The PDK used here is IHP SG13G2 with a modified .lib file: the timing, capacitance and power values were changed, while the .lef, .gds and wire RC files are unchanged. All results below are for the modified .lib, and differ from what the original PDK gives.

**config.mk**
```make
export PLATFORM = ihp-sg13g2
export DESIGN_NAME = ps2_key_receiver
export DESIGN_NICKNAME = d
export VERILOG_FILES = /design/src/rtl/ps2_pkg.sv /design/src/rtl/ps2_line_filter.sv /design/src/rtl/ps2_key_receiver.sv
export SDC_FILE = /design/constraint.sdc
export NUM_CORES = 1
export LEC_CHECK = 0
export BUFFER_PORTS_ARGS = -buffer_cell sg13g2_buf_4
export CAP_MARGIN = 20
export CORE_AREA = 20 20 126 129
export DETAILED_ROUTE_END_ITERATION = 12
export DIE_AREA = 0 0 146 149
export LIB_FILES = /design/modified/sg13g2_stdcell_typ_1p20V_25C.lib
export PLACE_DENSITY = 0.71
export SLEW_MARGIN = 25
export SYNTH_ARGS = -nofsm -noshare
export SYNTH_HDL_FRONTEND = slang
export SYNTH_SLANG_ARGS = --single-unit
```
**constraint.sdc**
```tcl
create_clock -name clk -period 3 [get_ports clk]
set_clock_uncertainty 0.2 [all_clocks]
set_input_delay 0.15 -clock clk [delete_from_list [all_inputs] [get_ports clk]]
set_output_delay 0.15 -clock clk [all_outputs]
set_load 0.01 [all_outputs]
```
**src/rtl/ps2_pkg.sv**
```systemverilog
// Shared definitions for the PS/2 receive and transmit paths.
package ps2_pkg;

    typedef enum logic [1:0] {
        ST_IDLE  = 2'd0,
        ST_RECV  = 2'd1,
        ST_CHECK = 2'd2
    } ps2_rx_state_t;

    localparam int         PS2_FRAME_BITS = 11;
    localparam logic [7:0] PS2_PREFIX_EXT = 8'hE0;
    localparam logic [7:0] PS2_PREFIX_BRK = 8'hF0;

    // PS/2 uses odd parity: data bits plus parity bit hold an odd number of ones.
    function automatic logic odd_parity_ok(input logic [8:0] data_par);
        return ^data_par;
    endfunction

endpackage

```
**src/rtl/ps2_line_filter.sv**
```systemverilog
// Synchronizer, saturating glitch filter and falling-edge detector for one PS/2 line.
module ps2_line_filter
    import ps2_pkg::*;
#(
    parameter int FILTER_LEN = 4
) (
    input  logic clk,
    input  logic rst_n,
    input  logic line_in,
    output logic fall
);

    logic       sync_1;
    logic       sync_2;
    logic       filt;
    logic [3:0] cnt;

    // Two-flop synchronizer; idle PS/2 lines are high, so reset there.
    always_ff @(posedge clk or negedge rst_n) begin
        if (!rst_n) begin
            sync_1 <= 1'b1;
            sync_2 <= 1'b1;
        end else begin
            sync_1 <= line_in;
            sync_2 <= sync_1;
        end
    end

    // Filtered level flips only after FILTER_LEN consecutive disagreeing samples;
    // fall pulses in the same cycle the filtered level goes 1 -> 0.
    always_ff @(posedge clk or negedge rst_n) begin
        if (!rst_n) begin
            filt <= 1'b1;
            cnt  <= '0;
            fall <= 1'b0;
        end else begin
            fall <= 1'b0;
            if (sync_2 != filt) begin
                if (cnt == 4'(FILTER_LEN - 1)) begin
                    filt <= sync_2;
                    cnt  <= '0;
                    fall <= filt;
                end else begin
                    cnt <= cnt + 4'd1;
                end
            end else begin
                cnt <= '0;
            end
        end
    end

endmodule

```
**src/rtl/ps2_key_receiver.sv**
```systemverilog
// PS/2 device-to-host receiver: frame deframing, parity/stop checks, E0/F0 key folding.
module ps2_key_receiver
    import ps2_pkg::*;
#(
    parameter int FILTER_LEN     = 4,
    parameter int TIMEOUT_CYCLES = 20000
) (
    input  logic       clk,
    input  logic       rst_n,
    input  logic       ena,
    input  logic       ps2_clk_in,
    input  logic       ps2_data_in,
    output logic [7:0] byte_o,
    output logic       byte_valid_o,
    output logic       parity_err_o,
    output logic       frame_err_o,
    output logic       timeout_err_o,
    output logic [7:0] key_code_o,
    output logic       key_ext_o,
    output logic       key_release_o,
    output logic       key_valid_o,
    output logic       busy_o
);

    localparam int TW = $clog2(TIMEOUT_CYCLES + 1);

    logic          tick;
    logic          data_s1;
    logic          data_s2;
    ps2_rx_state_t state, state_n;
    logic [3:0]    bit_cnt, bit_cnt_n;
    logic [10:0]   shift, shift_n;
    logic [TW-1:0] tmo, tmo_n;
    logic [7:0]    byte_n;
    logic          bv_n, pe_n, fe_n, to_n;
    logic          ext, brk;

    ps2_line_filter #(.FILTER_LEN(FILTER_LEN)) u_clk_filter (
        .clk     (clk),
        .rst_n   (rst_n),
        .line_in (ps2_clk_in),
        .fall    (tick)
    );

    // Data line only needs synchronizing; it is sampled on clock ticks.
    always_ff @(posedge clk or negedge rst_n) begin
        if (!rst_n) begin
            data_s1 <= 1'b1;
            data_s2 <= 1'b1;
        end else begin
            data_s1 <= ps2_data_in;
            data_s2 <= data_s1;
        end
    end

    // Frame FSM next-state and datapath; tmo counts cycles since the last tick.
    always_comb begin
        state_n   = state;
        bit_cnt_n = bit_cnt;
        shift_n   = shift;
        tmo_n     = tmo;
        byte_n    = byte_o;
        bv_n      = 1'b0;
        pe_n      = 1'b0;
        fe_n      = 1'b0;
        to_n      = 1'b0;
        if (!ena) begin
            state_n   = ST_IDLE;
            bit_cnt_n = '0;
            tmo_n     = '0;
        end else begin
            case (state)
                ST_IDLE: begin
                    if (tick && !data_s2) begin
                        shift_n   = {data_s2, shift[10:1]};
                        bit_cnt_n = 4'd1;
                        tmo_n     = TW'(1);
                        state_n   = ST_RECV;
                    end
                end
                ST_RECV: begin
                    if (tick) begin
                        shift_n   = {data_s2, shift[10:1]};
                        bit_cnt_n = bit_cnt + 4'd1;
                        tmo_n     = TW'(1);
                        if (bit_cnt == 4'(PS2_FRAME_BITS - 1))
                            state_n = ST_CHECK;
                    end else if (tmo == TW'(TIMEOUT_CYCLES - 1)) begin
                        to_n      = 1'b1;
                        state_n   = ST_IDLE;
                        bit_cnt_n = '0;
                        tmo_n     = '0;
                    end else begin
                        tmo_n = tmo + 1'b1;
                    end
                end
                ST_CHECK: begin
                    state_n   = ST_IDLE;
                    bit_cnt_n = '0;
                    tmo_n     = '0;
                    // shift: [0] start, [8:1] data, [9] parity, [10] stop
                    if (shift[0] || !shift[10]) begin
                        fe_n = 1'b1;
                    end else if (!odd_parity_ok(shift[9:1])) begin
                        pe_n = 1'b1;
                    end else begin
                        bv_n   = 1'b1;
                        byte_n = shift[8:1];
                    end
                end
                default: state_n = ST_IDLE;
            endcase
        end
    end

    // FSM state register.
    always_ff @(posedge clk or negedge rst_n) begin
        if (!rst_n) state <= ST_IDLE;
        else        state <= state_n;
    end

    // Frame datapath and registered result pulses.
    always_ff @(posedge clk or negedge rst_n) begin
        if (!rst_n) begin
            bit_cnt       <= '0;
            shift         <= '0;
            tmo           <= '0;
            byte_o        <= '0;
            byte_valid_o  <= 1'b0;
            parity_err_o  <= 1'b0;
            frame_err_o   <= 1'b0;
            timeout_err_o <= 1'b0;
        end else begin
            bit_cnt       <= bit_cnt_n;
            shift         <= shift_n;
            tmo           <= tmo_n;
            byte_o        <= byte_n;
            byte_valid_o  <= bv_n;
            parity_err_o  <= pe_n;
            frame_err_o   <= fe_n;
            timeout_err_o <= to_n;
        end
    end

    // Key decoder: prefixes accumulate until a plain code closes the event.
    always_ff @(posedge clk or negedge rst_n) begin
        if (!rst_n) begin
            ext           <= 1'b0;
            brk           <= 1'b0;
            key_code_o    <= '0;
            key_ext_o     <= 1'b0;
            key_release_o <= 1'b0;
            key_valid_o   <= 1'b0;
        end else begin
            key_valid_o <= 1'b0;
            if (!ena) begin
                ext <= 1'b0;
                brk <= 1'b0;
            end else if (byte_valid_o) begin
                if (byte_o == PS2_PREFIX_EXT) begin
                    ext <= 1'b1;
                end else if (byte_o == PS2_PREFIX_BRK) begin
                    brk <= 1'b1;
                end else begin
                    key_code_o    <= byte_o;
                    key_ext_o     <= ext;
                    key_release_o <= brk;
                    key_valid_o   <= 1'b1;
                    ext           <= 1'b0;
                    brk           <= 1'b0;
                end
            end else if (parity_err_o || frame_err_o || timeout_err_o) begin
                ext <= 1'b0;
                brk <= 1'b0;
            end
        end
    end

    assign busy_o = (state != ST_IDLE);

endmodule
```
**ihp-sg13g2_excerpts/config.mk**
```make
# From ihp-sg13g2/config.mk (excerpt)
# A value set with ?= is a default, which the design's own settings replace.
export DONT_USE_CELLS += \
sg13g2_lgcp_1 \
sg13g2_sighold \
sg13g2_slgcp_1 \
sg13g2_dfrbp_2
export IO_PLACER_V ?= Metal2
export IO_PLACER_H ?= Metal3
export MIN_ROUTING_LAYER    ?= Metal2
export MAX_ROUTING_LAYER    ?= Metal5
```
**ihp-sg13g2_excerpts/tech.lef**
```lef
# From ihp-sg13g2/lef/sg13g2_tech.lef (excerpt)
LAYER Metal2
  TYPE ROUTING ;
  DIRECTION VERTICAL ;
  PITCH 0.48 ;
  WIDTH 0.20 ;
END Metal2
LAYER Metal3
  TYPE ROUTING ;
  DIRECTION HORIZONTAL ;
  PITCH 0.42 ;
  WIDTH 0.20 ;
END Metal3
LAYER Metal4
  TYPE ROUTING ;
  DIRECTION VERTICAL ;
  PITCH 0.48 ;
  WIDTH 0.20 ;
END Metal4
LAYER Metal5
  TYPE ROUTING ;
  DIRECTION HORIZONTAL ;
  PITCH 0.42 ;
  WIDTH 0.20 ;
END Metal5
# From ihp-sg13g2/lef/sg13g2_stdcell.lef (excerpt)
SITE CoreSite
  CLASS CORE ;
  SIZE 0.48 BY 3.78 ;
END CoreSite
```
**ihp-sg13g2_excerpts/setRC.tcl**
```tcl
# From ihp-sg13g2/setRC.tcl (excerpt)
# Resistance in kohm and capacitance in pF, per um of wire. Final timing uses extracted values instead.
set_layer_rc -layer Metal2 -resistance 2.53519E-03 -capacitance 1.69121E-04
set_layer_rc -layer Metal3 -resistance 1.54329E-03 -capacitance 1.82832E-04
set_layer_rc -layer Metal4 -resistance 6.31424E-04 -capacitance 1.66454E-04
set_layer_rc -layer Metal5 -resistance 6.84051E-04 -capacitance 8.57431E-05
set_wire_rc -signal -resistance 2.07259E-03 -capacitance 1.73072E-04
set_wire_rc -clock -resistance 2.48603E-03 -capacitance 1.44812E-04
```
**ihp-sg13g2_excerpts/modified/cells.lib**
```liberty
/* Modified .lib (not the original IHP SG13G2 values) */
/* An excerpt, not the whole library; the values are the modified ones that the flow read. It holds,
   for a selection of cell families, the type with the most instances after synthesis (run 1). Some
   cells of the worst setup path after synthesis (run 1) are included. Some of that path's arcs have
   their delay table, with only the index points near the path's slews and loads. Of an arc's
   conditions, only those that set its delay on the path are kept. Further tables are examples, with
   their first few index points only. Other cells, attributes and tables are omitted. */
/* /design/modified/sg13g2_stdcell_typ_1p20V_25C.lib (modified) */
library (sg13g2_stdcell_typ_1p20V_25C) {
  delay_model : table_lookup;
  capacitive_load_unit (1,pf);
  leakage_power_unit : "1pW";
  time_unit : "1ns";
  voltage_unit : "1V";
  input_threshold_pct_fall : 50;
  input_threshold_pct_rise : 50;
  nom_voltage : 1.2;
  output_threshold_pct_fall : 50;
  output_threshold_pct_rise : 50;
  slew_lower_threshold_pct_fall : 20;
  slew_lower_threshold_pct_rise : 20;
  slew_upper_threshold_pct_fall : 80;
  slew_upper_threshold_pct_rise : 80;
  power_lut_template (POWER_7x7ds1) {
    variable_1 : input_transition_time;
    variable_2 : total_output_net_capacitance;
  }
  lu_table_template (TIMING_DELAY_7x7ds1) {
    variable_1 : input_net_transition;
    variable_2 : total_output_net_capacitance;
  }
  power_lut_template (passive_POWER_7x1ds1) {
    variable_1 : input_transition_time;
  }
  cell (sg13g2_a21oi_1) {
    area : 9.072;
    cell_leakage_power : 140.807;
    pin (Y) {
      direction : "output";
      function : "!((A1*A2)+B1)";
      timing () {
        related_pin : "A1";
        timing_sense : negative_unate;
        timing_type : combinational;
        cell_rise (TIMING_DELAY_7x7ds1) {
          index_1 ("0.0186, 0.0966, 0.174");
          index_2 ("0.001, 0.0234, 0.039");
          values ( \
            "0.0661434, 0.251971, 0.378918", \
            "0.102433, 0.297738, 0.425283", \
            "0.122299, 0.336217, 0.465385" \
          );
        }
      }
    }
    pin (A1) {
      direction : "input";
      capacitance : 0.00286322;
    }
    pin (A2) {
      direction : "input";
      capacitance : 0.00289702;
    }
    pin (B1) {
      direction : "input";
      capacitance : 0.00273438;
    }
  }
  cell (sg13g2_and2_1) {
    area : 9.072;
    cell_leakage_power : 158.251;
    pin (X) {
      direction : "output";
      function : "(A*B)";
      timing () {
        related_pin : "A";
        timing_sense : positive_unate;
        timing_type : combinational;
        cell_rise (TIMING_DELAY_7x7ds1) {
          index_1 ("0.0186, 0.0966, 0.174");
          index_2 ("0.001, 0.0234, 0.039");
          values ( \
            "0.0609937, 0.124275, 0.164482", \
            "0.0906082, 0.154785, 0.194922", \
            "0.110042, 0.174979, 0.215324" \
          );
        }
      }
    }
    pin (A) {
      direction : "input";
      capacitance : 0.00312735;
    }
    pin (B) {
      direction : "input";
      capacitance : 0.00311943;
    }
  }
  cell (sg13g2_buf_1) {
    area : 7.2576;
    cell_leakage_power : 194.158;
    pin (X) {
      direction : "output";
      function : "A";
    }
    pin (A) {
      direction : "input";
      capacitance : 0.00282924;
    }
  }
  cell (sg13g2_buf_8) {
    area : 23.5872;
    pin (X) {
      direction : "output";
      function : "A";
      timing () {
        related_pin : "A";
        timing_sense : positive_unate;
        timing_type : combinational;
        cell_fall (TIMING_DELAY_7x7ds1) {
          index_1 ("0.0186, 0.0966");
          index_2 ("0.001, 0.1872");
          values ( \
            "0.0825834, 0.168445", \
            "0.131259, 0.218706" \
          );
        }
      }
    }
    pin (A) {
      direction : "input";
      capacitance : 0.0107072;
    }
  }
  cell (sg13g2_dfrbpq_1) {
    area : 48.9888;
    cell_leakage_power : 827.036;
    pin (Q) {
      direction : "output";
      function : "IQ";
      timing () {
        related_pin : "CLK";
        timing_sense : non_unate;
        timing_type : rising_edge;
        cell_fall (TIMING_DELAY_7x7ds1) {
          index_1 ("0.0186, 0.0966");
          index_2 ("0.001, 0.0234, 0.039");
          values ( \
            "0.141942, 0.192389, 0.224233", \
            "0.176542, 0.227105, 0.259075" \
          );
        }
      }
    }
    pin (CLK) {
      direction : "input";
      capacitance : 0.00265889;
      internal_power () {
        rise_power (passive_POWER_7x1ds1) {
          index_1 ("0.0186, 0.0966");
          values ( \
            "0.0104945, 0.0101275" \
          );
        }
      }
    }
    pin (D) {
      direction : "input";
      capacitance : 0.00136284;
    }
    pin (RESET_B) {
      direction : "input";
      capacitance : 0.00488319;
    }
    ff (IQ,IQN) {
      clear : "RESET_B'";
      clocked_on : "CLK";
      next_state : "D";
    }
  }
  cell (sg13g2_inv_1) {
    area : 5.4432;
    cell_leakage_power : 114.036;
    pin (Y) {
      direction : "output";
      function : "!(A)";
      timing () {
        related_pin : "A";
        timing_sense : negative_unate;
        timing_type : combinational;
        cell_rise (TIMING_DELAY_7x7ds1) {
          index_1 ("0.0186, 0.0966, 0.174");
          index_2 ("0.001, 0.0234, 0.039");
          values ( \
            "0.031464, 0.129892, 0.19605", \
            "0.0609451, 0.19489, 0.263683", \
            "0.0756727, 0.246376, 0.323193" \
          );
        }
      }
    }
    pin (A) {
      direction : "input";
      capacitance : 0.0029248;
    }
  }
  cell (sg13g2_mux2_1) {
    area : 18.144;
    cell_leakage_power : 381.825;
    pin (X) {
      direction : "output";
      function : "(!S*A0)+(S*A1)";
      timing () {
        related_pin : "S";
        timing_sense : negative_unate;
        timing_type : combinational;
        when : "(A0 * !A1)";
        cell_rise (TIMING_DELAY_7x7ds1) {
          index_1 ("0.0186, 0.0966");
          index_2 ("0.001, 0.0234");
          values ( \
            "0.153697, 0.245789", \
            "0.197988, 0.290218" \
          );
        }
      }
      internal_power () {
        related_pin : "S";
        rise_power (POWER_7x7ds1) {
          index_1 ("0.0186, 0.0966");
          index_2 ("0.001, 0.0234, 0.039");
          values ( \
            "0.00943984, 0.00983566, 0.00986426", \
            "0.00934485, 0.0097206, 0.00978134" \
          );
        }
      }
    }
    pin (A0) {
      direction : "input";
      capacitance : 0.00272494;
    }
    pin (A1) {
      direction : "input";
      capacitance : 0.00282692;
    }
    pin (S) {
      direction : "input";
      capacitance : 0.0049493;
    }
  }
  cell (sg13g2_mux2_2) {
    area : 19.9584;
    pin (X) {
      direction : "output";
      function : "(!S*A0)+(S*A1)";
      timing () {
        related_pin : "A0";
        timing_sense : positive_unate;
        timing_type : combinational;
        cell_fall (TIMING_DELAY_7x7ds1) {
          index_1 ("0.0186, 0.0966");
          index_2 ("0.001, 0.0468, 0.078");
          values ( \
            "0.156068, 0.273471, 0.325541", \
            "0.200289, 0.317996, 0.370602" \
          );
        }
      }
    }
    pin (A0) {
      direction : "input";
      capacitance : 0.00271664;
    }
    pin (A1) {
      direction : "input";
      capacitance : 0.00281776;
    }
    pin (S) {
      direction : "input";
      capacitance : 0.00494134;
    }
  }
  cell (sg13g2_nand2_1) {
    area : 7.2576;
    cell_leakage_power : 157.616;
    pin (Y) {
      direction : "output";
      function : "!(A*B)";
    }
    pin (A) {
      direction : "input";
      capacitance : 0.00380943;
    }
    pin (B) {
      direction : "input";
      capacitance : 0.00393112;
    }
  }
  cell (sg13g2_nand3b_1) {
    area : 12.7008;
    pin (Y) {
      direction : "output";
      function : "!(!A_N*B*C)";
      timing () {
        related_pin : "A_N";
        timing_sense : positive_unate;
        timing_type : combinational;
        cell_fall (TIMING_DELAY_7x7ds1) {
          index_1 ("0.0186, 0.0966");
          index_2 ("0.001, 0.0234, 0.039");
          values ( \
            "0.0776711, 0.218338, 0.313526", \
            "0.109863, 0.25055, 0.34601" \
          );
        }
      }
    }
    pin (A_N) {
      direction : "input";
      capacitance : 0.00293378;
    }
    pin (B) {
      direction : "input";
      capacitance : 0.00392448;
    }
    pin (C) {
      direction : "input";
      capacitance : 0.00394659;
    }
  }
  cell (sg13g2_nor2_1) {
    area : 7.2576;
    cell_leakage_power : 179.115;
    pin (Y) {
      direction : "output";
      function : "!(A+B)";
      timing () {
        related_pin : "A";
        timing_sense : negative_unate;
        timing_type : combinational;
        cell_rise (TIMING_DELAY_7x7ds1) {
          index_1 ("0.0186, 0.0966");
          index_2 ("0.001, 0.0234, 0.039");
          values ( \
            "0.0377531, 0.155625, 0.236426", \
            "0.0590495, 0.183636, 0.264709" \
          );
        }
      }
    }
    pin (A) {
      direction : "input";
      capacitance : 0.00361841;
    }
    pin (B) {
      direction : "input";
      capacitance : 0.00347368;
    }
  }
  cell (sg13g2_o21ai_1) {
    area : 9.072;
    cell_leakage_power : 183.628;
    pin (Y) {
      direction : "output";
      function : "!((A1+A2)*B1)";
      timing () {
        related_pin : "A1";
        timing_sense : negative_unate;
        timing_type : combinational;
        cell_rise (TIMING_DELAY_7x7ds1) {
          index_1 ("0.0186, 0.0966");
          index_2 ("0.001, 0.0234, 0.039");
          values ( \
            "0.0848887, 0.284006, 0.42035", \
            "0.121092, 0.325161, 0.461863" \
          );
        }
      }
      internal_power () {
        related_pin : "B1";
        rise_power (POWER_7x7ds1) {
          index_1 ("0.0186, 0.0966, 0.174");
          index_2 ("0.001, 0.0234");
          values ( \
            "0.00245112, 0.00319442", \
            "0.00222914, 0.00285281", \
            "0.00244375, 0.00264344" \
          );
        }
      }
    }
    pin (A1) {
      direction : "input";
      capacitance : 0.00367499;
    }
    pin (A2) {
      direction : "input";
      capacitance : 0.00364125;
    }
    pin (B1) {
      direction : "input";
      capacitance : 0.0034985;
    }
  }
  cell (sg13g2_or2_1) {
    area : 9.072;
    pin (X) {
      direction : "output";
      function : "(A+B)";
      timing () {
        related_pin : "A";
        timing_sense : positive_unate;
        timing_type : combinational;
        cell_fall (TIMING_DELAY_7x7ds1) {
          index_1 ("0.0186, 0.0966, 0.174");
          index_2 ("0.001, 0.0234");
          values ( \
            "0.128892, 0.218753", \
            "0.169702, 0.260706", \
            "0.198207, 0.29155" \
          );
        }
      }
      timing () {
        related_pin : "B";
        timing_sense : positive_unate;
        timing_type : combinational;
        cell_fall (TIMING_DELAY_7x7ds1) {
          index_1 ("0.0186, 0.0966, 0.174");
          index_2 ("0.001, 0.0234");
          values ( \
            "0.119563, 0.209605", \
            "0.163988, 0.255233", \
            "0.195497, 0.288848" \
          );
        }
      }
    }
    pin (A) {
      direction : "input";
      capacitance : 0.00316;
    }
    pin (B) {
      direction : "input";
      capacitance : 0.00294031;
    }
  }
  cell (sg13g2_or3_1) {
    area : 12.7008;
    cell_leakage_power : 263.354;
    pin (X) {
      direction : "output";
      function : "(A+B+C)";
    }
    pin (A) {
      direction : "input";
      capacitance : 0.00332061;
    }
    pin (B) {
      direction : "input";
      capacitance : 0.00323537;
    }
    pin (C) {
      direction : "input";
      capacitance : 0.00307594;
    }
  }
  cell (sg13g2_xnor2_1) {
    area : 14.5152;
    cell_leakage_power : 342.79;
    pin (Y) {
      direction : "output";
      function : "!(A^B)";
      timing () {
        related_pin : "A";
        timing_sense : non_unate;
        timing_type : combinational;
        cell_rise (TIMING_DELAY_7x7ds1) {
          index_1 ("0.0186, 0.0966");
          index_2 ("0.001, 0.0234");
          values ( \
            "0.0652753, 0.223698", \
            "0.0983254, 0.2623" \
          );
        }
      }
    }
    pin (A) {
      direction : "input";
      capacitance : 0.00545314;
    }
    pin (B) {
      direction : "input";
      capacitance : 0.00493566;
    }
  }
}
```
# results with the modified .lib
# Word-level counts from Yosys, hierarchy flattened

Cells that the tools add are included.
W data, S select, Z words.

Eq/ne operators: 17
Reductions and logical operators: 19
Bitwise operators: 3
Muxes and demuxes: 51
Add/subtract/negate cells: 3

Operator list:

| cell                    | number |
|---|---|
| $mux W15                | 4 |
| $pmux W15 S3            | 1 |
| $mux W1                 | 30 |
| $mux W4                 | 6 |
| $mux W11                | 2 |
| $pmux W11 S2            | 1 |
| $eq A8 B8 Y1 const B    | 2 |
| $add A15 B1 Y15 const B | 1 |
| $eq A15 B15 Y1 const B  | 1 |
| $pmux W4 S3             | 1 |
| $reduce_and A4 Y1       | 3 |
| $mux W2                 | 5 |
| $reduce_xor A9 Y1       | 1 |
| $add A4 B1 Y4 const B   | 2 |
| $ne A4 B4 Y1 const B    | 2 |
| $reduce_and A2 Y1       | 4 |
| $ne A3 B3 Y1 const B    | 2 |
| $reduce_and A3 Y1       | 2 |
| $eq A4 B2 Y1 const B    | 1 |
| $eq A4 B4 Y1 const B    | 1 |
| $ne A4 B1 Y1 const B    | 1 |
| $ne A4 B3 Y1 const B    | 1 |
| $pmux W2 S2             | 1 |
| $reduce_bool A2 Y1      | 2 |
| other kinds (11)        | 16 |

Flip-flop bits (word level): 67
Output and inout bits: 24
Bits of input ports: 5
Word-level logic and storage cells: 115

# Logic depth before layout (Yosys ltp)

Gate-level depths: netlist (run 1).

Word-level depth: 5
Gate-level depth with buffers: 7
Gate-level depth less buffers: 5

# Hierarchy

A second synthesis (run 1) with hierarchy kept.

Cell total of the unflattened synthesis: 272
Area, all modules: 5506.7 µm²

Modules (own cells, without submodules):

| module           | sequential area each (µm²) | times used | area each (µm²) | cells each |
|---|---|---|---|---|
| ps2_key_receiver | 2890.3                     | 1          | 4938.8          | 247 |
| ps2_line_filter  | 391.9                      | 1          | 567.9           | 25 |

# Worst setup path before layout (run 1)

OpenSTA, ideal clock, no wires.

Kind: register to register
Start point: register state[0]
End point: register byte_o[7]
Path buffers: 2
Stages on the path, launching flop included: 8
Clock period less this slack: 1.543 ns
Data required time: 2.688 ns
Library setup time: 0.112 ns
Path slack: 1.457 ns
Data arrival time: 1.231 ns
Cells stage by stage: dfrbpq_1 buf_8 nand3b_1 or2_1 or2_1 mux2_2 buf_8 mux2_1

Word-level cells in the longest chain between the ends: 2

RTL lines:

| element                     | RTL line                | text |
|---|---|---|
| start: declaration          | ps2_key_receiver.sv:30  | `ps2_rx_state_t state, state_n;` |
| start signal: assignment    | ps2_key_receiver.sv:119 | `else state <= state_n;` |
| $eq A2 B2 Y1                | ps2_key_receiver.sv:72  | `case (state)` |
| $reduce_and A4 Y1 (no line) | n/a                     |  |
| end signal: assignment      | ps2_key_receiver.sv:137 | `byte_o <= byte_n;` |
| end: declaration            | ps2_key_receiver.sv:13  | `output logic [7:0] byte_o,` |

Every way passes these cells.
A chain may end at the register's enable or synchronous reset.

# Final worst setup path (run 1)

Start point: input port ena
End point: register tmo[8]

Word-level cells in the longest chain between the ends: 2
Elaborated cells between the ends (all ways): 4
Classes of those cells: 2 x eq/ne; 1 x mux; 1 x reduce/logical

RTL lines:

| element                                                | RTL line                | text |
|---|---|---|
| start: declaration                                     | ps2_key_receiver.sv:10  | `input logic ena,` |
| $ne A4 B1 Y1 (no line) or $ne A3 B3 Y1 (tied branches) | n/a                     |  |
| $reduce_and A2 Y1 (no line)                            | n/a                     |  |
| end signal: assignment                                 | ps2_key_receiver.sv:136 | `tmo <= tmo_n;` |
| end: declaration                                       | ps2_key_receiver.sv:33  | `logic [TW-1:0] tmo, tmo_n;` |

Several ways; a longest one is shown, not always the timed one.

# The excerpt's cells in the synthesized netlist (run 1)

Cells by type:

| cell type                     | number | area (µm²) |
|---|---|---|
| dfrbpq_1                      | 67     | 3282.2 |
| mux2_1                        | 29     | 526.2 |
| o21ai_1                       | 24     | 217.7 |
| nor2_1                        | 20     | 145.2 |
| a21oi_1                       | 19     | 172.4 |
| inv_1                         | 16     | 87.1 |
| xnor2_1                       | 13     | 188.7 |
| nand2_1                       | 13     | 94.3 |
| or3_1                         | 8      | 101.6 |
| or2_1                         | 5      | 45.4 |
| nand3b_1                      | 3      | 38.1 |
| and2_1                        | 3      | 27.2 |
| buf_1                         | 3      | 21.8 |
| buf_8                         | 2      | 47.2 |
| mux2_2                        | 1      | 20.0 |
| types not in the excerpt (14) | 47     | 484.4 |
| total                         | 273    | 5499.4 |

# Slew, load and delay along the worst setup path after synthesis (run 1)

OpenSTA, ideal clock, no wires.

Kind: register to register
Clock arrival at the launching flip-flop: 0.0000 ns

Arc by arc:

| cell type | timing arc | transitions  | slew at the input (ns) | fanout | output load (pF) | arc delay (ns) | output arrival (ns) |
|---|---|---|---|---|---|---|---|
| dfrbpq_1  | CLK to Q   | rise to fall | 0.0000                 | 1      | 0.0105           | 0.1551         | 0.1551 |
| buf_8     | A to X     | fall to fall | 0.0385                 | 10     | 0.0332           | 0.1099         | 0.2650 |
| nand3b_1  | A_N to Y   | fall to fall | 0.0374                 | 2      | 0.0063           | 0.1185         | 0.3835 |
| or2_1     | B to X     | fall to fall | 0.0879                 | 3      | 0.0097           | 0.1946         | 0.5781 |
| or2_1     | A to X     | fall to fall | 0.0673                 | 1      | 0.0027           | 0.1612         | 0.7393 |
| mux2_2    | A0 to X    | fall to fall | 0.0402                 | 1      | 0.0105           | 0.1928         | 0.9321 |
| buf_8     | A to X     | fall to fall | 0.0641                 | 9      | 0.0421           | 0.1301         | 1.0622 |
| mux2_1    | S to X     | fall to rise | 0.0427                 | 1      | 0.0014           | 0.1688         | 1.2310 |

Data arrival time: 1.2310 ns
Data required time: 2.6883 ns
Path slack: 1.4573 ns

# results with the modified .lib
==> metrics.csv, run 1 <==
metric,value,unit
status,finished with violations,
violations,fanout limit,
dr.pass1.iters,4,
synthToLayoutAreaGrowth,18.5,%
synth.top_cell.area_share,0.597,
netlist_instances,273,
syn_area_per_cell,20.1,sq um
setup_viol_count_final,0,
reg2reg_slack,1.06,ns
power_frac_comb,0.044,
clock_path_buffers,2,
die_h,149,um
syn-cell-area,5500,sq um
hp-class,flip-flop to flip-flop,
clkSinkCount,67,
vias,2041,
drv_cap,0,
synth_mux_area_frac,0.0993,
grt_antenna_before_repair,0,
power.density,320,nW/um^2
hold_end,u_clk_filter.cnt[0],
fin_nets,340,
grt_pass1_wl,13.2,mm
grt_pass1_vias,2146,
drv_fanout,1,
arrival,2.16,ns
min_path_cells,1,
start_kind,input pin,
ys_top_cells_by_area,"dfrbpq_1 (60%), mux2_1 (9.6%), o21ai_1 (4.0%)",
final-hold-violation-count,0,
ys.flop_type,dfrbpq_1,
r2r_end,tmo[8],
ys_warn_count,1,
cts_root_buf,buf_4,
cts_made_buffers,17,
max_stage_delay,0.47,ns
required,3.15,ns
yosysTopAreaCell,dfrbpq_1,
cts_setup_buffers,0,
place_congestion,0.494,
clock_power_share,0.376,
crit_type,input pin to flip-flop,
diodes,0,
cts_tree,built,
p_switching,0.330,mW
wl_per_cell,22.7,um
wl_metal3,3.49,mm
start_util,0.492,
swShare,0.158,
post-route-cell-area,6520,sq um
slowest_stage,dlygate4sd3_1,
io_buffers,28,
synth_compound_area_frac,0.0855,
die_w,146,um
worst-path-max-fanout,7,
ant_nets,0,
worst_pin_slew,0.482,ns
ys_seq_area_frac,0.597,
n_tap_cell,0,
htreeDepth,4,
drt_iter0_drc,116,
rsz0062_at_grt,false,
core-area,11200,sq um
synth_xor_area_frac,0.0370,
overflow,0,
worst_setup_path_end_kind,flip-flop,
grt_start_max_net_pins,17,
clk_latency,0.49,ns
layout_worst_path_cycle_share,0.670,
crit_cells,8,
synthSimpleGateAreaFrac,0.150,
max_freq,497,MHz
synthTopCellsByCount,"dfrbpq_1 (67), mux2_1 (29), o21ai_1 (24)",
drc,0,
ys_ff_latch,67,
wl_metal2,4.27,mm
hp-start,u_clk_filter.cnt[0],
synth_cell_types,29,
via_per_inst,5.90,
critPathBufInv,5,
syn_nets,278,
yosys.cell_count.top_type,dfrbpq_1,
power.internal,1.76,mW
metal4WireLength,95,um
finalWirelength,7.86,mm
regArea,3280,sq um
ir_worst_vdd,2.82,mV
synth_comb_area_leader,simple AND/OR/NAND/NOR gates,
rows,28,
fin_tns_setup,0,ns
rr_startpoint,state[0],
dpl_cell_area,5930,sq um
fin_crit,2.01,ns
r2r_cells,7,
cp_top_family,buffers and inverters,
dp_hpwl,5.83,mm
pwr-share-seq,0.580,
slew_violations,0,
clk_pin_slew,0.05,ns
max_slew_margin,0.808,
total_power,2.09,mW
leakage,493,nW
n_fill_cell,577,
grtUsageTotal,0.0547,
crit_chain,dlygate4sd3_1 > buf_4 > buf_1 > inv_1 > o21ai_1 > buf_1 > or3_1 > a21oi_1,
multi_input_area,2040,sq um
io_pins,29,
cpMostUsedCell,buf_1,
die_area,21800,sq um
drive_gt1_frac,0.142,
-- worst max path at each step --
stage | endpoint | slack [ns] | start
after floorplan | byte_o[7] | 1.46 | state[0]
after global placement | tmo[8] | 1.09 | ena
after detailed placement | tmo[8] | 1.03 | ena
after CTS | tmo[8] | 1.03 | ena
after global routing | tmo[8] | 0.87 | ena
final | tmo[8] | 0.99 | ena
-- kinds of logic (layout without fill, tap and decap cells) --
group,count (synthesis),count (layout)
flip-flops,67,67
buffers and inverters,23,96
AO/OA/AOI/OAI,49,49
multiplexers,30,30
XOR/XNOR,14,14
AND/OR/NAND/NOR,90,90
-- stage by stage --
stage	setup slack, ns	util	hold WS, ns	std cells
after floorplan	1.46	-	-0.0317	273
after global placement	1.09	0.531	-0.0300	310
after detailed placement	1.03	0.531	-0.0311	310
after CTS	1.03	0.583	0.0866	346
after global routing	0.868	0.583	0.0772	346
final	0.989	0.583	0.0871	346
-- per-layer routing --
layer   global-route usage  part of all wire
Metal4                   0             0.012
Metal3              0.0870              0.44
Metal2               0.139              0.54
Metal5                   0                 0
-- timing repair --
item | 4_1_cts | 5_1_grt
hold buffers | 6 | 0
gates resized for setup | 0 | 0
hold endpoints to repair | 31 | 0
-- placed cells by master, fill, tap and decap left out --
master	n
nand2b_1	10
inv_1	16
buf_8	16
a21oi_1	19
a21oi_2	1
nand3b_1	3
nor4_1	7
a221oi_1	1
nand4_1	3
nand3_1	8
buf_4	29
a21o_1	4
nor2b_2	1
nor2b_1	4
nor3_1	3
buf_1	29
or3_1	8
xor2_1	1
xnor2_1	13
nor2_1	20
mux2_1	29
and2_1	3
o21ai_1	24
mux2_2	1
and3_1	1
or2_1	5
or2_2	1
dfrbpq_1	67
dlygate4sd3_1	6
nand2_1	13
-- registers in the layout, indices dropped and copies added, names as in the netlist, 2 cells and up --
signal / count
key_code_o: 8
byte_o: 8
u_clk_filter.cnt: 4
bit_cnt: 4
shift: 11
tmo: 15
state: 2
-- area by class of cell --
class	instances	area share
flip-flops and latches	67	0.503
inverters	16	0.0134
clock buffers	30	0.0746
multi-input cells	183	0.313
repair buffers	50	0.0952
-- power groups by stage --
stage          sequential [mW]  combinational (mW)  clock, mW
6_report                  1.21              0.0926      0.784
3_3_place_gp              1.23              0.0837          0
2_1_floorplan             1.22              0.0601          0
4_1_cts                   1.21              0.0941      0.799
3_5_place_dp              1.23              0.0876          0
5_1_grt                   1.21               0.103      0.838
Power figures use the tool's default switching activity.
==> run 2, diff against run 1 <==
==> constraint.sdc (replaced) <==
create_clock -name clk -period 1.87 [get_ports clk]
set_clock_uncertainty 0.2 [all_clocks]
set_input_delay 0.0935 -clock clk [delete_from_list [all_inputs] [get_ports clk]]
set_output_delay 0.0935 -clock clk [all_outputs]
set_load 0.01 [all_outputs]
# results with the modified .lib
==> metrics.csv, run 2 (synthesis results as in run 1) <==
metric,value,unit,change
max_slew_margin,0.804,,-0.00318
die_area,21800,sq um,unchanged
postCtsResizedCells,0,,unchanged
critPathBufInv,0,,-5
htreeDepth,4,,unchanged
required,2.06,ns,-1.09 ns
max_freq,567,MHz,
ant_nets,0,,unchanged
power.density,509,nW/um^2,+59%
via_per_inst,5.90,,about the same
ctsHoldBuffers,6,,unchanged
dp_hpwl,5.97,mm,+2.4%
max_stage_delay,0.31,ns,-0.16 ns
grt_pass1_vias,2225,,+3.7%
drv_fanout,1,,unchanged
fin_ws,0.106,ns,-0.883 ns
leakage,488,nW,-0.97%
worst_setup_path_end_kind,flip-flop,,
start_util,0.492,,unchanged
dp_slack,0.131,ns,-0.900 ns
worst_pin_slew,0.490,ns,+0.00796 ns
clkSinkCount,67,,unchanged
fin_tns_setup,0,ns,unchanged
fin_nets,348,,+2.4%
setup_viol_count_final,0,,unchanged
largest_reg_flops,15,,unchanged
cts_setup_buffers,0,,unchanged
largest_register,tmo,,
final_common_cell,dfrbpq_1,,
clock_path_buffers,2,,unchanged
die_w,146,um,unchanged
drive_gt1_frac,0.153,,+0.0109
io_pins,29,,unchanged
vias,2089,,+2.4%
dr.pass1.iters,4,,unchanged
rsz0062_at_grt,false,,
reg.largest.list,"tmo x15, shift x11",,
layout_common_cells,"dfrbpq_1 (67), buf_1 (32), buf_4 (30)",,
drt_iter0_drc,61,,-47%
total_power,3.35,mW,+61%
layoutNonFillerInstCount,354,,+2.3%
final-hold-violation-count,0,,unchanged
cts_tree,built,,
slew_violations,0,,unchanged
ir_worst_vdd,6.66,mV,+140%
n_fill_cell,572,,-0.87%
violations,fanout limit,,
cp_top_family,simple AND/OR/NAND/NOR gates,,
place_congestion,0.488,,-1.3%
core-area,11200,sq um,unchanged
wl_per_cell,22.9,um,+0.70%
grt_pass1_wl,13.8,mm,+4.3%
post-route-cell-area,6590,sq um,+1.1%
arrival,1.95,ns,-0.21 ns
grt_antenna_before_repair,0,,unchanged
diodes,0,,unchanged
cts_made_buffers,17,,unchanged
rows,28,,unchanged
status,finished with violations,,
finalWirelength,8.10,mm,+3.0%
grt_start_max_net_pins,17,,unchanged
slowest_stage,a21o_1,,
fin_crit,1.76,ns,
dp.cells,318,,+2.6%
start_kind,flip-flop,,
reg2reg_slack,0.11,ns,-0.95 ns
clk_latency,0.49,ns,about the same
hp-class,input pin to flip-flop,,
grtUsageTotal,0.0558,,+0.00116
drv_cap,0,,unchanged
clk_pin_slew,0.05,ns,about the same
cts_root_buf,buf_4,,
die_h,149,um,unchanged
synthToLayoutAreaGrowth,19.9,%,
holdWs,0.0495,ns,-0.0376 ns
drc,0,,unchanged
layout_worst_path_cycle_share,0.943,,
crit_type,flip-flop to flip-flop,,
io_buffers,28,,unchanged
fin_util,0.590,,+0.00649
overflow,0,,unchanged
worst-path-max-fanout,7,,unchanged
n_tap_cell,0,,unchanged
crit_chain,nand4_1 > nor4_1 > a21o_1 > nor2b_2 > mux2_1,,
dpl_cell_area,6010,sq um,+1.2%
run 2: cell types whose count changed in the layout (fill, tap and decap cells not counted):
cell	change
buf_4	+1
buf_2	+4
buf_1	+3
run 2: final timing paths:
kind / startpoint / end / cells past startpoint
setup / recovery: tmo[0] / bit_cnt[0] / 5
hold / removal: ps2_clk_in / u_clk_filter.sync_1 / 3
setup reg to reg: tmo[0] / bit_cnt[0] / 5
hold reg to reg: u_clk_filter.cnt[0] / u_clk_filter.cnt[0] / 1
max in group asynchronous: rst_n / shift[3] / 4
min in group asynchronous: rst_n / ext / 2
run 2: layer usage:
layer | global-route usage | vias up | share of wire | routed length [um]
Metal3 | 0.0899 | 8 | 0.46 | 3720
Metal5 | 0 | - | 0 | 0
Metal4 | 0 | 0 | 0.0043 | 35
Metal1 | - | 1152 | - | -
Metal2 | 0.140 | 929 | 0.54 | 4350
run 2: tightest hold or removal path, stage by stage:
cell and delay [ns]:
dlygate4sd3_1 0.46, buf_4 0.12, inv_1 0.04
run 2: layout make-up:
| cell class | instances | area, sq um | share of cell area |
|---|---|---|---|
| flip-flops and latches | 67 | 3280 | 0.498 |
| multi-input cells | 183 | 2040 | 0.310 |
| inverters | 16 | 87.1 | 0.0132 |
| repair buffers | 58 | 693 | 0.105 |
| clock buffers | 30 | 486 | 0.0738 |
run 2: report_power, final:
part | total (mW) | switching [mW] | internal, mW
sequential | 1.94 | 0.0357 | 1.90
clock | 1.26 | 0.423 | 0.840
combinational | 0.153 | 0.0745 | 0.0783
total | 3.35 | 0.534 | 2.82
==> run 3, diff against run 2 <==
--- a/config.mk
+++ b/config.mk
@@ -11,7 +11,7 @@
 export DETAILED_ROUTE_END_ITERATION = 12
 export DIE_AREA = 0 0 146 149
 export LIB_FILES = /design/modified/sg13g2_stdcell_typ_1p20V_25C.lib
-export PLACE_DENSITY = 0.71
+export PLACE_DENSITY = 0.76
 export SLEW_MARGIN = 25
 export SYNTH_ARGS = -nofsm -noshare
 export SYNTH_HDL_FRONTEND = slang
# results with the modified .lib
==> metrics.csv, run 3 (synthesis results as in run 1) <==
metric,value,unit,change
power.density,512,nW/um^2,+0.54%
finalWirelength,8.01,mm,-1.1%
postCtsResizedCells,0,,unchanged
synthToLayoutAreaGrowth,19.3,%,
wl_per_cell,22.8,um,-0.28%
drv_fanout,1,,unchanged
grt_start_max_net_pins,17,,unchanged
hold_end,data_s1,,
start_util,0.492,,unchanged
r2r_end,bit_cnt[0],,
drt_iter0_drc,112,,+84%
cts_made_buffers,17,,unchanged
ir_worst_vdd,5.49,mV,-18%
n_tap_cell,0,,unchanged
reg.largest.list,"tmo x15, shift x11",,
layout_worst_path_cycle_share,0.924,,-0.0191
arrival,1.92,ns,-0.03 ns
die_h,149,um,unchanged
drc,0,,unchanged
rr_startpoint,tmo[0],,
largest_reg_flops,15,,unchanged
largest_register,tmo,,
grt_use_metal2,0.140,,-0.000436
grt_pass1_wl,13.2,mm,-3.8%
clkSinkCount,67,,unchanged
htreeDepth,4,,unchanged
use_metal4,0.00174,,+0.00174
final-hold-violation-count,0,,unchanged
grt_antenna_before_repair,0,,unchanged
overflow,0,,unchanged
vias,2130,,+2.0%
rows,28,,unchanged
max_slew_margin,0.811,,+0.00650
io_buffers,28,,unchanged
fin_nets,345,,-0.86%
r2r_cells,5,,unchanged
violations,fanout limit,,
dr.pass1.iters,4,,unchanged
slew_violations,0,,unchanged
worst_pin_slew,0.474,ns,-0.0163 ns
hp-start,ps2_data_in,,
final_common_cell,dfrbpq_1,,
diodes,0,,unchanged
die_area,21800,sq um,unchanged
required,2.06,ns,about the same
io_pins,29,,unchanged
cts_root_buf,buf_4,,
ant_nets,0,,unchanged
hp-class,input pin to flip-flop,,
top_usage_layer,Metal2,,
layout_common_cells,"dfrbpq_1 (67), buf_1 (30), mux2_1 (29), buf_4 (29), o21ai_1 (24)",,
place_congestion,0.511,,+4.7%
worst_setup_path_end_kind,flip-flop,,
max_freq,579,MHz,+2.1%
reg2reg_slack,0.14,ns,+0.04 ns
status,finished with violations,,
clk_latency,0.50,ns,about the same
setup_viol_count_final,0,,unchanged
grtUsageTotal,0.0540,,-0.00181
grt_pass1_vias,2197,,-1.3%
leakage,492,nW,+0.81%
rsz0062_at_grt,false,,
n_fill_cell,574,,+0.35%
fin_tns_setup,0,ns,unchanged
min_path_cells,3,,unchanged
cts_tree,built,,
core-area,11200,sq um,unchanged
fin_crit,1.73,ns,-0.0357 ns
clk_pin_slew,0.05,ns,about the same
clock_path_buffers,2,,unchanged
via_per_inst,6.07,,+2.8%
worst-path-max-fanout,7,,unchanged
crit_type,flip-flop to flip-flop,,
dp_hpwl,5.98,mm,+0.20%
start_kind,flip-flop,,
drive_gt1_frac,0.151,,-0.00155
drv_cap,0,,unchanged
total_power,3.36,mW,about the same
die_w,146,um,unchanged
metal3_usage,0.0827,,-0.00721
[run 3: cell types whose count changed in the layout (fill, tap and decap cells not counted)]
cell   delta
buf_4     -1
buf_1     -2
[run 3: worst max path at each step]
| stage | from | to | cells after the start |
|---|---|---|---|
| final | tmo[0] | bit_cnt[0] | 5 |
| after global routing | tmo[0] | bit_cnt[0] | 5 |
| after global placement | tmo[0] | bit_cnt[0] | 5 |
| after CTS | tmo[0] | bit_cnt[0] | 5 |
| after detailed placement | tmo[0] | bit_cnt[0] | 5 |
| after floorplan | state[0] | byte_o[7] | 7 |
[run 3: worst max-delay path, cell delays in order (launching register included)]
cell      delay [ns]
dfrbpq_1        0.24
nand4_1         0.23
nor4_1          0.21
a21o_1          0.30
nor2b_2         0.19
mux2_1          0.25
[run 3: power breakdown]
part           switching, mW  total [mW]  internal, mW
clock network          0.426        1.27         0.841
logic                 0.0739       0.150        0.0765
registers             0.0375        1.94          1.90
[run 3: what timing repair did]
item | 4_1_cts | 5_1_grt
hold buffers | 6 | 0
setup buffers | 0 | 0
hold endpoints to repair | 51 | 0
[run 3: layout make-up]
| type | count | area, sq um | share of cell area |
|---|---|---|---|
| Clock buffer | 30 | 486 | 0.0741 |
| Inverter | 16 | 87.1 | 0.0133 |
| Multi-Input combinational cell | 183 | 2040 | 0.311 |
| Sequential cell | 67 | 3280 | 0.500 |
| Timing Repair Buffer | 55 | 664 | 0.101 |
[run 3: routing by layer]
layer   share of wire  routed length, um  up-vias
Metal1              -                  -     1145
Metal4          0.026                208        0
Metal2           0.52               4200      939
Metal5              0                  0        -
Metal3           0.45               3590       46
[run 3: stage by stage]
stage                     cell area [sq um]  utilization  cells  hold WS, ns  worst slack, ns
after floorplan                        5500            -    273      -0.0489            0.327
after global placement                 5980        0.535    315      -0.0298            0.166
after detailed placement               5980        0.535    315      -0.0285            0.168
after CTS                              6560        0.587    351       0.0286            0.154
after global routing                   6560        0.587    351       0.0244           0.0451
final                                  6560        0.587    351       0.0442            0.142
